===== config.mk =====
export PLATFORM = asap7
export DESIGN_NAME = mru_button_front_flat
export DESIGN_NICKNAME = d
export VERILOG_FILES = /design/src/rtl/mru_pkg.sv /design/src/rtl/mru_button_front_if.sv /design/src/rtl/mru_debounce.sv /design/src/rtl/mru_button_front.sv /design/src/flat_wrapper.sv
export SDC_FILE = /design/constraint.sdc
export NUM_CORES = 1
export LEC_CHECK = 0
export ABC_AREA = 1
export BUFFER_PORTS_ARGS = -buffer_cell BUFx2_ASAP7_75t_R
export CAP_MARGIN = 20
export CORE_ASPECT_RATIO = 1.4
export CORE_MARGIN = 3
export CORE_UTILIZATION = 50
export CORNER = TC
export CTS_CLUSTER_SIZE = 10
export DETAILED_ROUTE_END_ITERATION = 10
export PLACE_DENSITY = 0.69
export SKIP_LAST_GASP = 1
export SYNTH_ARGS = -nofsm -noshare
export SYNTH_HDL_FRONTEND = slang
export SYNTH_SLANG_ARGS = --single-unit
export TNS_END_PERCENT = 10

===== constraint.sdc =====
# times in ps, capacitances in fF
create_clock -name clk -period 330 [get_ports clk]
set_input_delay 16.5 -clock clk [delete_from_list [all_inputs] [get_ports clk]]
set_output_delay 16.5 -clock clk [all_outputs]
set_load 1 [all_outputs]

===== src/rtl/mru_pkg.sv =====
// Shared types and helpers for the MRU button front end: event record,
// index width and small mask utilities used by the arbiter and output decode.
package mru_pkg;

  localparam int N_BTN = 5;
  localparam int IDX_W = 3;

  // Queued event; is_release is only ever set when release events are compiled in.
  typedef struct packed {
    logic             is_release;
    logic [IDX_W-1:0] idx;
  } mru_evt_t;

  function automatic logic [N_BTN-1:0] idx_to_onehot(input logic [IDX_W-1:0] idx);
    idx_to_onehot = '0;
    for (int i = 0; i < N_BTN; i++) begin
      idx_to_onehot[i] = (idx == IDX_W'(i));
    end
  endfunction

  function automatic logic [IDX_W-1:0] lowest_idx(input logic [N_BTN-1:0] mask);
    lowest_idx = '0;
    for (int i = N_BTN - 1; i >= 0; i--) begin
      if (mask[i]) lowest_idx = IDX_W'(i);
    end
  endfunction

endpackage


===== src/rtl/mru_button_front_if.sv =====
// Event channel from the button front end to the MRU tracker.
// Valid/ready: an event transfers on every clk edge where evt_valid && evt_ready;
// while evt_valid=1 and evt_ready=0 the head event holds steady; ready while not valid is ignored.
interface mru_button_front_if;
  import mru_pkg::*;

  logic             evt_valid;
  logic             evt_ready;
  logic [IDX_W-1:0] evt_idx;
  logic [N_BTN-1:0] evt_onehot;
  logic             evt_release;

  modport master (output evt_valid, evt_idx, evt_onehot, evt_release, input evt_ready);
  modport slave  (input evt_valid, evt_idx, evt_onehot, evt_release, output evt_ready);
endinterface


===== src/rtl/mru_debounce.sv =====
// One button: two-flop synchronizer, disagreement counter and stable level,
// plus registered one-cycle press (and, with MRU_BTN_RELEASE_EN, release) strobes.
module mru_debounce #(
  parameter int DEBOUNCE_CYCLES = 1000000
) (
  input  logic clk,
  input  logic rst,
  input  logic raw,
`ifdef MRU_BTN_RELEASE_EN
  output logic rel,
`endif
  output logic level,
  output logic press
);

  localparam int CNT_W = (DEBOUNCE_CYCLES > 2) ? $clog2(DEBOUNCE_CYCLES) : 1;
  localparam logic [CNT_W-1:0] CNT_LAST = CNT_W'(DEBOUNCE_CYCLES - 1);

  logic             sync1, sync2;
  logic             stable, stable_d;
  logic [CNT_W-1:0] cnt;

  always_ff @(posedge clk) begin
    if (rst) begin
      sync1    <= 1'b0;
      sync2    <= 1'b0;
      stable   <= 1'b0;
      stable_d <= 1'b0;
      cnt      <= '0;
      press    <= 1'b0;
`ifdef MRU_BTN_RELEASE_EN
      rel      <= 1'b0;
`endif
    end else begin
      sync1    <= raw;
      sync2    <= sync1;
      stable_d <= stable;
      press    <= stable & ~stable_d;
`ifdef MRU_BTN_RELEASE_EN
      rel      <= ~stable & stable_d;
`endif
      // The level flips only after DEBOUNCE_CYCLES consecutive disagreeing samples.
      if (sync2 != stable) begin
        if (cnt == CNT_LAST) begin
          stable <= ~stable;
          cnt    <= '0;
        end else begin
          cnt <= cnt + 1'b1;
        end
      end else begin
        cnt <= '0;
      end
    end
  end

  assign level = stable;

endmodule


===== src/rtl/mru_button_front.sv =====
// Debounced push-button front end: one event per press, queued in a show-ahead FIFO.
// Optional release events are compiled in with MRU_BTN_RELEASE_EN.
module mru_button_front
  import mru_pkg::*;
#(
  parameter int DEBOUNCE_CYCLES = 1000000,
  parameter int FIFO_DEPTH      = 4
) (
  input  logic                clk,
  input  logic                rst,
  input  logic [N_BTN-1:0]    btn_raw,
  mru_button_front_if.master  evt,
  output logic [N_BTN-1:0]    btn_level,
  output logic                overflow
);

  localparam int AW = $clog2(FIFO_DEPTH);

  logic [N_BTN-1:0] press_stb, pend_press, clr_press;
  logic             press_merge;
`ifdef MRU_BTN_RELEASE_EN
  logic [N_BTN-1:0] rel_stb, pend_rel, clr_rel;
  logic             rel_merge;
`endif

  for (genvar i = 0; i < N_BTN; i++) begin : g_btn
    mru_debounce #(.DEBOUNCE_CYCLES(DEBOUNCE_CYCLES)) u_deb (
      .clk   (clk),
      .rst   (rst),
      .raw   (btn_raw[i]),
`ifdef MRU_BTN_RELEASE_EN
      .rel   (rel_stb[i]),
`endif
      .level (btn_level[i]),
      .press (press_stb[i])
    );
  end

  // FIFO pointers carry one extra wrap bit to tell full from empty.
  mru_evt_t        mem [FIFO_DEPTH];
  logic [AW:0]     wr_ptr, rd_ptr;
  logic            empty, full, pop, push;
  mru_evt_t        push_evt, head;

  assign empty = (wr_ptr == rd_ptr);
  assign full  = (wr_ptr[AW] != rd_ptr[AW]) && (wr_ptr[AW-1:0] == rd_ptr[AW-1:0]);
  assign pop   = evt.evt_valid && evt.evt_ready;
  assign head  = mem[rd_ptr[AW-1:0]];

  // Presses win over releases; lowest index first within each class.
  always_comb begin
    push      = 1'b0;
    push_evt  = '0;
    clr_press = '0;
`ifdef MRU_BTN_RELEASE_EN
    clr_rel   = '0;
`endif
    if (!full || pop) begin
      if (|pend_press) begin
        push         = 1'b1;
        push_evt.idx = lowest_idx(pend_press);
        clr_press    = idx_to_onehot(push_evt.idx);
      end
`ifdef MRU_BTN_RELEASE_EN
      else if (|pend_rel) begin
        push                = 1'b1;
        push_evt.is_release = 1'b1;
        push_evt.idx        = lowest_idx(pend_rel);
        clr_rel             = idx_to_onehot(push_evt.idx);
      end
`endif
    end
  end

  assign press_merge = |(press_stb & pend_press & ~clr_press);
`ifdef MRU_BTN_RELEASE_EN
  assign rel_merge   = |(rel_stb & pend_rel & ~clr_rel);
`endif

  always_ff @(posedge clk) begin
    if (rst) begin
      wr_ptr     <= '0;
      rd_ptr     <= '0;
      pend_press <= '0;
      overflow   <= 1'b0;
`ifdef MRU_BTN_RELEASE_EN
      pend_rel   <= '0;
`endif
    end else begin
      if (push) wr_ptr <= wr_ptr + 1'b1;
      if (pop)  rd_ptr <= rd_ptr + 1'b1;
      pend_press <= (pend_press & ~clr_press) | press_stb;
      if (press_merge) overflow <= 1'b1;
`ifdef MRU_BTN_RELEASE_EN
      pend_rel <= (pend_rel & ~clr_rel) | rel_stb;
      if (rel_merge) overflow <= 1'b1;
`endif
    end
  end

  // Storage needs no reset: it is only visible through the pointers.
  always_ff @(posedge clk) begin
    if (push) mem[wr_ptr[AW-1:0]] <= push_evt;
  end

  assign evt.evt_valid   = !empty;
  assign evt.evt_idx     = empty ? '0 : head.idx;
  assign evt.evt_onehot  = empty ? '0 : idx_to_onehot(head.idx);
  assign evt.evt_release = !empty && head.is_release;

endmodule


===== src/flat_wrapper.sv =====
// flat-port wrapper written by rule: the top's interface ports become plain ports
module mru_button_front_flat import mru_pkg::*;
#(
  parameter int DEBOUNCE_CYCLES = 1000000,
  parameter int FIFO_DEPTH      = 4
)
  (clk, rst, btn_raw, btn_level, overflow, evt_evt_valid, evt_evt_idx, evt_evt_onehot, evt_evt_release, evt_evt_ready);
  mru_button_front_if evt_i ();
  input  logic clk;
  input  logic rst;
  input  logic [N_BTN-1:0] btn_raw;
  output logic [N_BTN-1:0] btn_level;
  output logic overflow;
  output wire logic [$bits(evt_i.evt_valid)-1:0] evt_evt_valid;
  output wire logic [$bits(evt_i.evt_idx)-1:0] evt_evt_idx;
  output wire logic [$bits(evt_i.evt_onehot)-1:0] evt_evt_onehot;
  output wire logic [$bits(evt_i.evt_release)-1:0] evt_evt_release;
  input wire logic [$bits(evt_i.evt_ready)-1:0] evt_evt_ready;
  assign evt_evt_valid = evt_i.evt_valid;
  assign evt_evt_idx = evt_i.evt_idx;
  assign evt_evt_onehot = evt_i.evt_onehot;
  assign evt_evt_release = evt_i.evt_release;
  assign evt_i.evt_ready = evt_evt_ready;
  mru_button_front #(.DEBOUNCE_CYCLES(DEBOUNCE_CYCLES), .FIFO_DEPTH(FIFO_DEPTH)) u_core (.clk(clk), .rst(rst), .btn_raw(btn_raw), .evt(evt_i), .btn_level(btn_level), .overflow(overflow));
endmodule

==> flow_metrics.tcl, run 1 <==
set metrics [dict create \
    worst_path_max_delay_cell "DFFHQNx1" \
    rsz0062_at_grt "yes" \
    top_usage_layer "M3" \
    synth_xor_area_frac 0.03302 \
    holdPathStages 5 \
    yosysMostFrequentCell "DFFHQNx1" \
    dp_cells 1007 \
    drt_iter0_markers 84 \
    hp-class "primary input to register" \
    route.detailed.drc 0 \
    ios 24 \
    drt_wl_total_um 1498 \
    ant_nets 0 \
    setup_violations 0 \
    synth_top_area_share 0.4103 \
    post-route-period-util 0.9650 \
    synth-compound-area-share 0.1188 \
    crit_required_ps 400 \
    grt_pass1_wl_um 2628 \
    area_delta_synth_final_pct 13.03 \
    cp_data_arrival_time_ps 389 \
    rows 63 \
    h-tree-depth 4 \
    use_m2 0.09163 \
    gp_congestion 0.5239 \
    grt.total_usage 0.04484 \
    path_cells "XNOR2x2 -> BUFx6f -> NAND2x2 -> NOR2x2 -> AOI21x1 -> NAND2x1 -> NAND2x1 -> OA21x2" \
    die_h_um 23.33 \
    nNetsFinal 939 \
    outcome "finished, final reports clean" \
    fin_worst_skew_ps 5.332 \
    clk_pin_slew_ps 16 \
    vias_per_cell 5.913 \
    fmax_mhz 3140 \
    worstSetupStartpointType "register" \
    tightest_slew_ps 91.88 \
    synth_ff_type "DFFHQNx1" \
    dieArea_sq_um 428.9 \
    synth_area_leader_cell "DFFHQNx1" \
    syn-instance-count 863 \
    initial_core_util 0.5124 \
    cp-end-kind "register" \
    p_leak_nw 110.6 \
    critPathTopFamily "simple AND/OR/NAND/NOR gates" \
    core_sq_um 209.4 \
    hold_slack_ps 17.37 \
    cp_max_fo 9 \
    worst-path-stages 8 \
    syn_area_per_cell_sq_um 0.1243 \
    grt.m4_usage 0.01532 \
    post-dp-hpwl_um 1136 \
    powerDensity_mw_per_mm2 9613 \
    synth_area_leaders "DFFHQNx1, NAND2x1, NOR2x1" \
    grt_pass1_vias 6272 \
    mappedNetlistArea_sq_um 107.3 \
    worst-path-buf-inv 1 \
    final_cell_count_no_fill 1070 \
    grt_max_degree 19 \
    max-cap-violations 0 \
    cp_common_cell "NAND2x1" \
    drive_gt1_frac 0.2394 \
    firstDrtPassIters 4 \
    die_w_um 18.38 \
    synthTopCellsByCount "DFFHQNx1, INVx1, NAND2x1" \
    dp_slack_ps 28.04 \
    synth_simple_gate_area_frac 0.3688 \
    hold_viol 0 \
    via_count 6327 \
    ys_ff_latch 151 \
    peakVddDrop_mv 4.117 \
    finalPower_mw 1.166 \
    insertion_delay_ps 85 \
    wire_per_inst_um 1.400 \
    cts_buffers 17 \
    final_util 0.5792 \
    seq_area_frac_synth 0.4103 \
    cts_tree "built" \
    cpPeakStageDelay_ps 68 \
    worstSetupPathType "register to register" \
    synth_cell_types 29 \
    synth-adder-area-share 0 \
    syn-num-nets 871 \
    setup_slack_ps 11.56 \
    clock-sinks 151 \
    root_buffer "BUFx4" \
    drv_slew 0 \
    ys_warn_count 1 \
    synth_comb_area_leader "simple AND/OR/NAND/NOR gates" \
    num_antenna_cells 0 \
    clk_path_buf_depth 2 \
    reg2reg_depth 8 \
    finalCriticalPeriod_ps 318.4 \
    port_buffers 22 \
    synth_async_sr_flop_share 0 \
    gr-total-overflow 0 \
    grt_use_m3 0.09584 \
    max_slew_margin 0.7129 \
]
[what timing repair did]
item	CTS	global route
pin swaps	0	2
setup buffers	1	4
hold endpoints to repair	25	1
hold buffers	25	1
resized for setup	2	0
setup endpoints to repair	5	4
[sequential cells by signal, indices dropped and copies added (netlist names), named ones only]
signal                       cells
u_core.wr_ptr                    3
u_core.g_btn.u_deb.cnt         100
u_core.g_btn.u_deb.press         5
u_core.pend_press                5
u_core.rd_ptr                    3
u_core.mem                      12
u_core.overflow                  1
u_core.g_btn.u_deb.sync1         5
u_core.g_btn.u_deb.sync2         5
u_core.g_btn.u_deb.level         5
u_core.g_btn.u_deb.stable_d      5
[final cells by class]
cell class / instances / area, sq um
clock inverter: 5 / 0.4374
tie: 1 / 0.04374
fill: 1156 / 88.14
multi-input combinational: 558 / 55.99
clock buffer: 27 / 5.847
inverter: 137 / 6.094
sequential: 151 / 44.05
tap: 126 / 3.674
timing repair buffer: 65 / 5.161
[worst paths after layout]
| kind | end | slack [ps] | start |
|---|---|---|---|
| max | u_core.mem[3][0] | 12 | u_core.rd_ptr[0] |
| max reg2reg | u_core.mem[3][0] | 12 | u_core.rd_ptr[0] |
| min | u_core.g_btn[2].u_deb.level | 17 | rst |
| min reg2reg | u_core.g_btn[0].u_deb.sync2 | 49 | u_core.g_btn[0].u_deb.sync1 |
[metal layers]
metal,routed length [um],up-vias
M2,635,3337
M4,66,27
M1,-,2858
M3,771,105
M7,0,-
M5,25,0
M6,0,0
[worst min-delay path, delay by kind of cell]
kind            cells  cell delay (ps)
buf+inv             4               85
compound gates      1               12
[report_power, final]
part	internal, mW	switching, mW	total, mW	leakage, nW
clock network	0.378	0.214	0.593	9.36
registers	0.546	0.00216	0.549	33.1
logic	0.0117	0.0129	0.0246	68.0
total	0.936	0.229	1.17	111
[cells by family after synthesis]
| family | count (synthesis) |
|---|---|
| simple gates | 422 |
| xor+xnor | 22 |
| flops | 151 |
| compound gates | 114 |
| other cells | 1 |
| buf+inv | 153 |
[placed cells by master (no fill, tap or decap), types with 18 or more instances in the layout]
master    instances
DFFHQNx1        150
INVx1           130
NAND2x1         121
NOR2x1          104
AND3x1           67
AND2x2           54
BUFx2            50
OAI21x1          44
AOI21x1          29
OA21x2           26
BUFx10           21
AND4x1           18
[metrics by stage]
| stage | setup TNS [ps] | instance area (sq um) |
|---|---|---|
| finish | 0 | 121.3 |
| CTS | 0 | 120.8 |
| detailed placement | 0 | 112.4 |
| global placement | 0 | 112.4 |
| floorplan | 0 | 107.3 |
| global route | -3.559 | 121.3 |
No activity file was read; power rests on OpenSTA's default activity.
==> run 2: changes to the inputs <==
CORE_ASPECT_RATIO = default   (was 1.4)
SLEW_MARGIN = 10   (was default)
==> run 2 against run 1 <==
  * Total power is 9.3% lower
  * First-iteration DRC count is 35% higher
  * Non-clock buffer count is 2 lower
  * Cell count is 2.1% lower
  * Flip-flop and latch count stayed put
  * Critical path type is now register to primary output
  * Largest cell class unchanged
==> flow_metrics.tcl, run 2 (synthesis gave the netlist of run 1 again) <==
set metrics [dict create \
    outcome "finished, final reports clean" \
    dpl_cell_area_sq_um 111.7 \
    initial_core_util 0.5143 \
    worst_path_max_delay_cell "DFFHQNx1" \
    clk_pin_slew_ps 15 \
    max-cap-violations 0 \
    port_buffers 22 \
    design_area_sq_um 119.1 \
    ios 24 \
    die_h_um 20.65 \
    drt_iter0_markers 113 \
    num_antenna_cells 0 \
    cts_tree "built" \
    finalCriticalPeriod_ps 315.2 \
    setup_tns_ps 0 \
    clk_path_buf_depth 2 \
    grt_pass1_wl_um 2555 \
    post-dp-hpwl_um 1091 \
    num-fill-cells 1108 \
    post-route-period-util 0.9551 \
    power_frac_seq 0.519 \
    cp_max_fo 5 \
    worstSetupStartpointType "register" \
    crit_required_ps 314 \
    switching_share 0.2047 \
    power.share.clock 0.458 \
    fin_worst_skew_ps 5.716 \
    tightest_slew_ps 92.69 \
    cp-end-kind "primary output" \
    grt_pass1_vias 6055 \
    dieArea_sq_um 426.4 \
    route.detailed.drc 0 \
    grt_max_degree 20 \
    hold_viol 0 \
    power_frac_comb 0.023 \
    h-tree-depth 4 \
    largest_reg_flops 100 \
    path_cells "BUFx3 -> XNOR2x2 -> NAND3x2 -> OA21x2 -> AND3x1 -> BUFx2" \
    drive_gt1_frac 0.2370 \
    p_sw_uw 216.6 \
    core_sq_um 208.6 \
    clock-sinks 151 \
    cpPeakStageDelay_ps 57 \
    largest-register "u_core.g_btn.u_deb.cnt" \
    vias_per_cell 6.053 \
    nNetsFinal 937 \
    setup_slack_ps 14.83 \
    root_buffer "BUFx4" \
    insertion_delay_ps 84 \
    final_cell_count_no_fill 1047 \
    via_count 6338 \
    grt.total_usage 0.04302 \
    area_delta_synth_final_pct 11.03 \
    wire_per_inst_um 1.403 \
    gp_congestion 0.5235 \
    p_int_uw 841.4 \
    fmax_mhz 3173 \
    final_common_cell "DFFHQNx1" \
    rows 53 \
    setup_violations 0 \
    cp_data_arrival_time_ps 299 \
    drv_slew 0 \
    p_leak_nw 107.8 \
    powerDensity_mw_per_mm2 8880 \
    ant_nets 0 \
    hp-class "primary input to register" \
    max_slew_margin 0.7103 \
    final_util 0.5711 \
    final_cell_mix "DFFHQNx1, INVx1, NAND2x1" \
    cts_buffers 17 \
    worstSetupPathType "register to primary output" \
    dp_slack_ps 27.34 \
    gr-total-overflow 0 \
    peakVddDrop_mv 3.656 \
    firstDrtPassIters 3 \
    dp_cells 986 \
    die_w_um 20.65 \
    drt_wl_total_um 1469 \
]
run 2: changes by cell type in the layout (fill, tap and decap cells not counted), sizes merged:
cell,change
BUF,-3
run 2: worst max-delay path: cells and delay by family (launching register included):
kind,cells,cell delay (ps)
DFF,1,57
and+or+nand+nor,2,45
buffers and inverters,2,44
xor gates and xnor gates,1,40
AOI/OAI and AO/OA,1,30
run 2: worst paths after layout:
| check | start | to | slack, ps | cells after the start |
|---|---|---|---|---|
| setup / recovery | u_core.wr_ptr[2] | evt_evt_onehot[3] | 15 | 6 |
| setup reg to reg | u_core.wr_ptr[2] | u_core.mem[3][2] | 25 | 8 |
| hold reg to reg | u_core.g_btn[1].u_deb.sync1 | u_core.g_btn[1].u_deb.sync2 | 48 | 1 |
| hold / removal | evt_evt_ready | u_core.rd_ptr[1] | 3 | 5 |
run 2: layout make-up:
class	count	area, sq um	share of cell area
clock inverters	5	0.3937	0.003304
multi-input cells	558	55.99	0.4699
tie cells	1	0.04374	0.0003671
inverters	137	6.094	0.05115
clock buffers	26	4.593	0.03855
flip-flops and latches	151	44.05	0.3697
repair buffers	63	4.899	0.04112
well taps	106	3.091	0.02594
run 2: power by group through the flow:
stage | Combinational, mW | Sequential [mW] | Clock, mW
detailed placement | 0.0193 | 0.566 | 0
global placement | 0.0193 | 0.566 | 0
global route | 0.0254 | 0.548 | 0.510
floorplan | 0.0160 | 0.566 | 0
finish | 0.0239 | 0.549 | 0.485
CTS | 0.0241 | 0.549 | 0.495
run 2: metal layers:
metal | GRT usage | up-vias | share of wire | routed length (um)
M1 | - | 2852 | - | -
M2 | 0.1017 | 3348 | 0.47 | 690
M3 | 0.08045 | 113 | 0.46 | 673
M4 | 0.01360 | 25 | 0.052 | 76
M5 | 0.01355 | 0 | 0.019 | 28
M6 | 0 | 0 | 0 | 0
M7 | 0 | - | 0 | 0
run 2: timing repair:
action                                 CTS  global route
hold buffers                            24             0
gates resized for setup                  2             0
setup buffers                            0             6
setup endpoints to repair                5             5
pin swaps                                0             1
endpoints found under the hold margin   20             0
run 2: through the flow:
step	hold WS (ps)	total power [mW]
3_5_place_dp	40.65	0.5855
4_1_cts	0.7092	1.068
3_3_place_gp	40.44	0.5854
2_1_floorplan	23.53	0.5819
6_report	2.733	1.058
5_1_grt	1.007	1.084
==> run 3: changes to the inputs <==
BUFFER_PORTS_ARGS = default   (was -buffer_cell BUFx2_ASAP7_75t_R)
DONT_BUFFER_PORTS = 1   (was default)
PLACE_DENSITY = 0.68   (was 0.69)
==> run 3 against run 2 <==
  * Largest power group unchanged
  * Fmax shrank 0.33%
  * Count of clock-buffer cells in the layout grew 4
  * Total power grew 4.8%
  * Clock power grew 11%
  * Largest cell class unchanged
  * Flip-flop and latch count stayed put
  * Final area is 1.1% lower
  * Worst setup slack worse by 1.1 ps
  * Combinational power is 3% lower
  * Global-route usage rose by 0.21 points
  * Critical path depth is 1 lower
  * Clock skew fell by 0.71 ps
==> flow_metrics.tcl, run 3 (synthesis gave the netlist of run 1 again) <==
set metrics [dict create \
    outcome "finished, final reports clean" \
    cts_setup_buffers 0 \
    h-tree-depth 4 \
    powerDensity_mw_per_mm2 9403 \
    cts_tree "built" \
    insertion_delay_ps 84 \
    final_cell_count_no_fill 1024 \
    num-fill-cells 1067 \
    firstDrtPassIters 3 \
    hp-class "primary input to register" \
    worst-path-stages 5 \
    vias_per_cell 6.361 \
    max-cap-violations 0 \
    grt_pass1_wl_um 2672 \
    num_antenna_cells 0 \
    fin_worst_skew_ps 5.004 \
    critPathTopFamily "flip-flops" \
    worstSetupPathType "register to primary output" \
    nNetsFinal 913 \
    finalPower_mw 1.109 \
    cp_max_fo 12 \
    ios 24 \
    hold_viol 0 \
    route.detailed.drc 0 \
    die_h_um 20.65 \
    wl_m2_um 657 \
    holdPathStages 3 \
    finalCriticalPeriod_ps 316.2 \
    drive_gt1_frac 0.2168 \
    grt_max_degree 21 \
    cp_data_arrival_time_ps 300 \
    worst_path_max_delay_cell "DFFHQNx1" \
    grt.total_usage 0.04508 \
    cts_buffers 17 \
    core_sq_um 208.6 \
    port_buffers 0 \
    gr-total-overflow 0 \
    setup_violations 0 \
    dieArea_sq_um 426.4 \
    fmax_mhz 3162 \
    largest_reg_flops 100 \
    ant_nets 0 \
    post-route-period-util 0.9583 \
    largest-register "u_core.g_btn.u_deb.cnt" \
    max_slew_margin 0.6014 \
    clk_pin_slew_ps 15 \
    gp_congestion 0.5244 \
    grt_pass1_vias 6311 \
    final_common_cell "DFFHQNx1" \
    min-delay-start "rst" \
    via_count 6514 \
    rsz0062_at_grt "yes" \
    p_leak_nw 105.3 \
    die_w_um 20.65 \
    path_cells "NAND2x1 -> OA211x2 -> NOR2x1 -> INVx1 -> AND3x1" \
    wl_m3_um 779 \
    r2r_setup_slack_ps 21 \
    wire_per_inst_um 1.515 \
    area_delta_synth_final_pct 9.864 \
    top_layer "M5" \
    worstSetupStartpointType "register" \
    drt_iter0_markers 91 \
    dp_cells 964 \
    rows 53 \
    root_buffer "BUFx4" \
    cpPeakStageDelay_ps 88 \
    holdPathEnd "u_core.g_btn[2].u_deb.level" \
    r2r_start "u_core.wr_ptr[2]" \
    cp-end-kind "primary output" \
    clk_path_buf_depth 2 \
    drt_wl_total_um 1551 \
    reg2reg_depth 7 \
    crit_required_ps 314 \
    wl_m4_um 83 \
    design_area_sq_um 117.9 \
    drv_slew 0 \
    worst-path-buf-inv 1 \
    timing.rr.end "u_core.mem[3][1]" \
    post-dp-hpwl_um 1170 \
    tightest_slew_ps 127.5 \
    setup_tns_ps 0 \
    clock-sinks 151 \
    final_cell_mix "DFFHQNx1, INVx1, NAND2x1" \
    dpl_cell_area_sq_um 110.1 \
    initial_core_util 0.5143 \
    peakVddDrop_mv 3.503 \
]
==> run 3: final cells by class <==
cell class,instances,area [sq um],area share
tie,1,0.04374,0.0003710
tap,106,3.091,0.02622
sequential,151,44.03,0.3735
timing repair buffer,39,3.003,0.02548
clock buffer,30,5.468,0.04638
inverter,137,6.094,0.05169
clock inverter,2,0.1750,0.001484
multi-input combinational,558,55.99,0.4749
==> run 3: worst reg2reg max path, delay by kind of cell, from the launching register on <==
kind	cells	stage delay, ps
compound gates	2	61
xor+xnor	1	39
flops	1	70
simple gates	4	126
==> run 3: worst max-delay path by stage <==
| stage | from | end | slack, ps |
|---|---|---|---|
| after floorplan | u_core.wr_ptr[2] | u_core.mem[3][1] | 39 |
| after global placement | u_core.wr_ptr[2] | u_core.mem[3][2] | 29 |
| after detailed placement | u_core.wr_ptr[2] | u_core.mem[3][1] | 19 |
| after CTS | u_core.rd_ptr[0] | evt_evt_onehot[1] | 5 |
| after global routing | register | evt_evt_onehot[4] | -1 |
| final | register | evt_evt_onehot[0] | 14 |
==> run 3: per-stage QoR <==
stage,hold WS (ps),setup slack [ps],util
after global routing,0.7738,-1.145,0.5651
after detailed placement,19.25,19.28,0.5276
after global placement,19.17,28.75,0.5276
final,5.159,13.77,0.5651
after CTS,0.2872,4.827,0.5641
after floorplan,23.53,38.71,-
==> run 3: what timing repair did <==
item,4_1_cts,5_1_grt
setup endpoints to repair,0,5
hold buffers,27,1
hold endpoints to repair,71,1
resized for setup,0,1
==> run 3: per-layer routing <==
layer  GRT usage  vias to the layer above
M1             -                     2805
M2       0.09582                     3527
M3       0.09339                      152
M4       0.01522                       30
M5       0.01345                        0
M6             0                        0
M7             0                        -
==> run 3: power by group <==
part | internal [mW] | switching [mW]
logic | 0.0104 | 0.0127
registers | 0.547 | 0.00224
clock network | 0.334 | 0.202
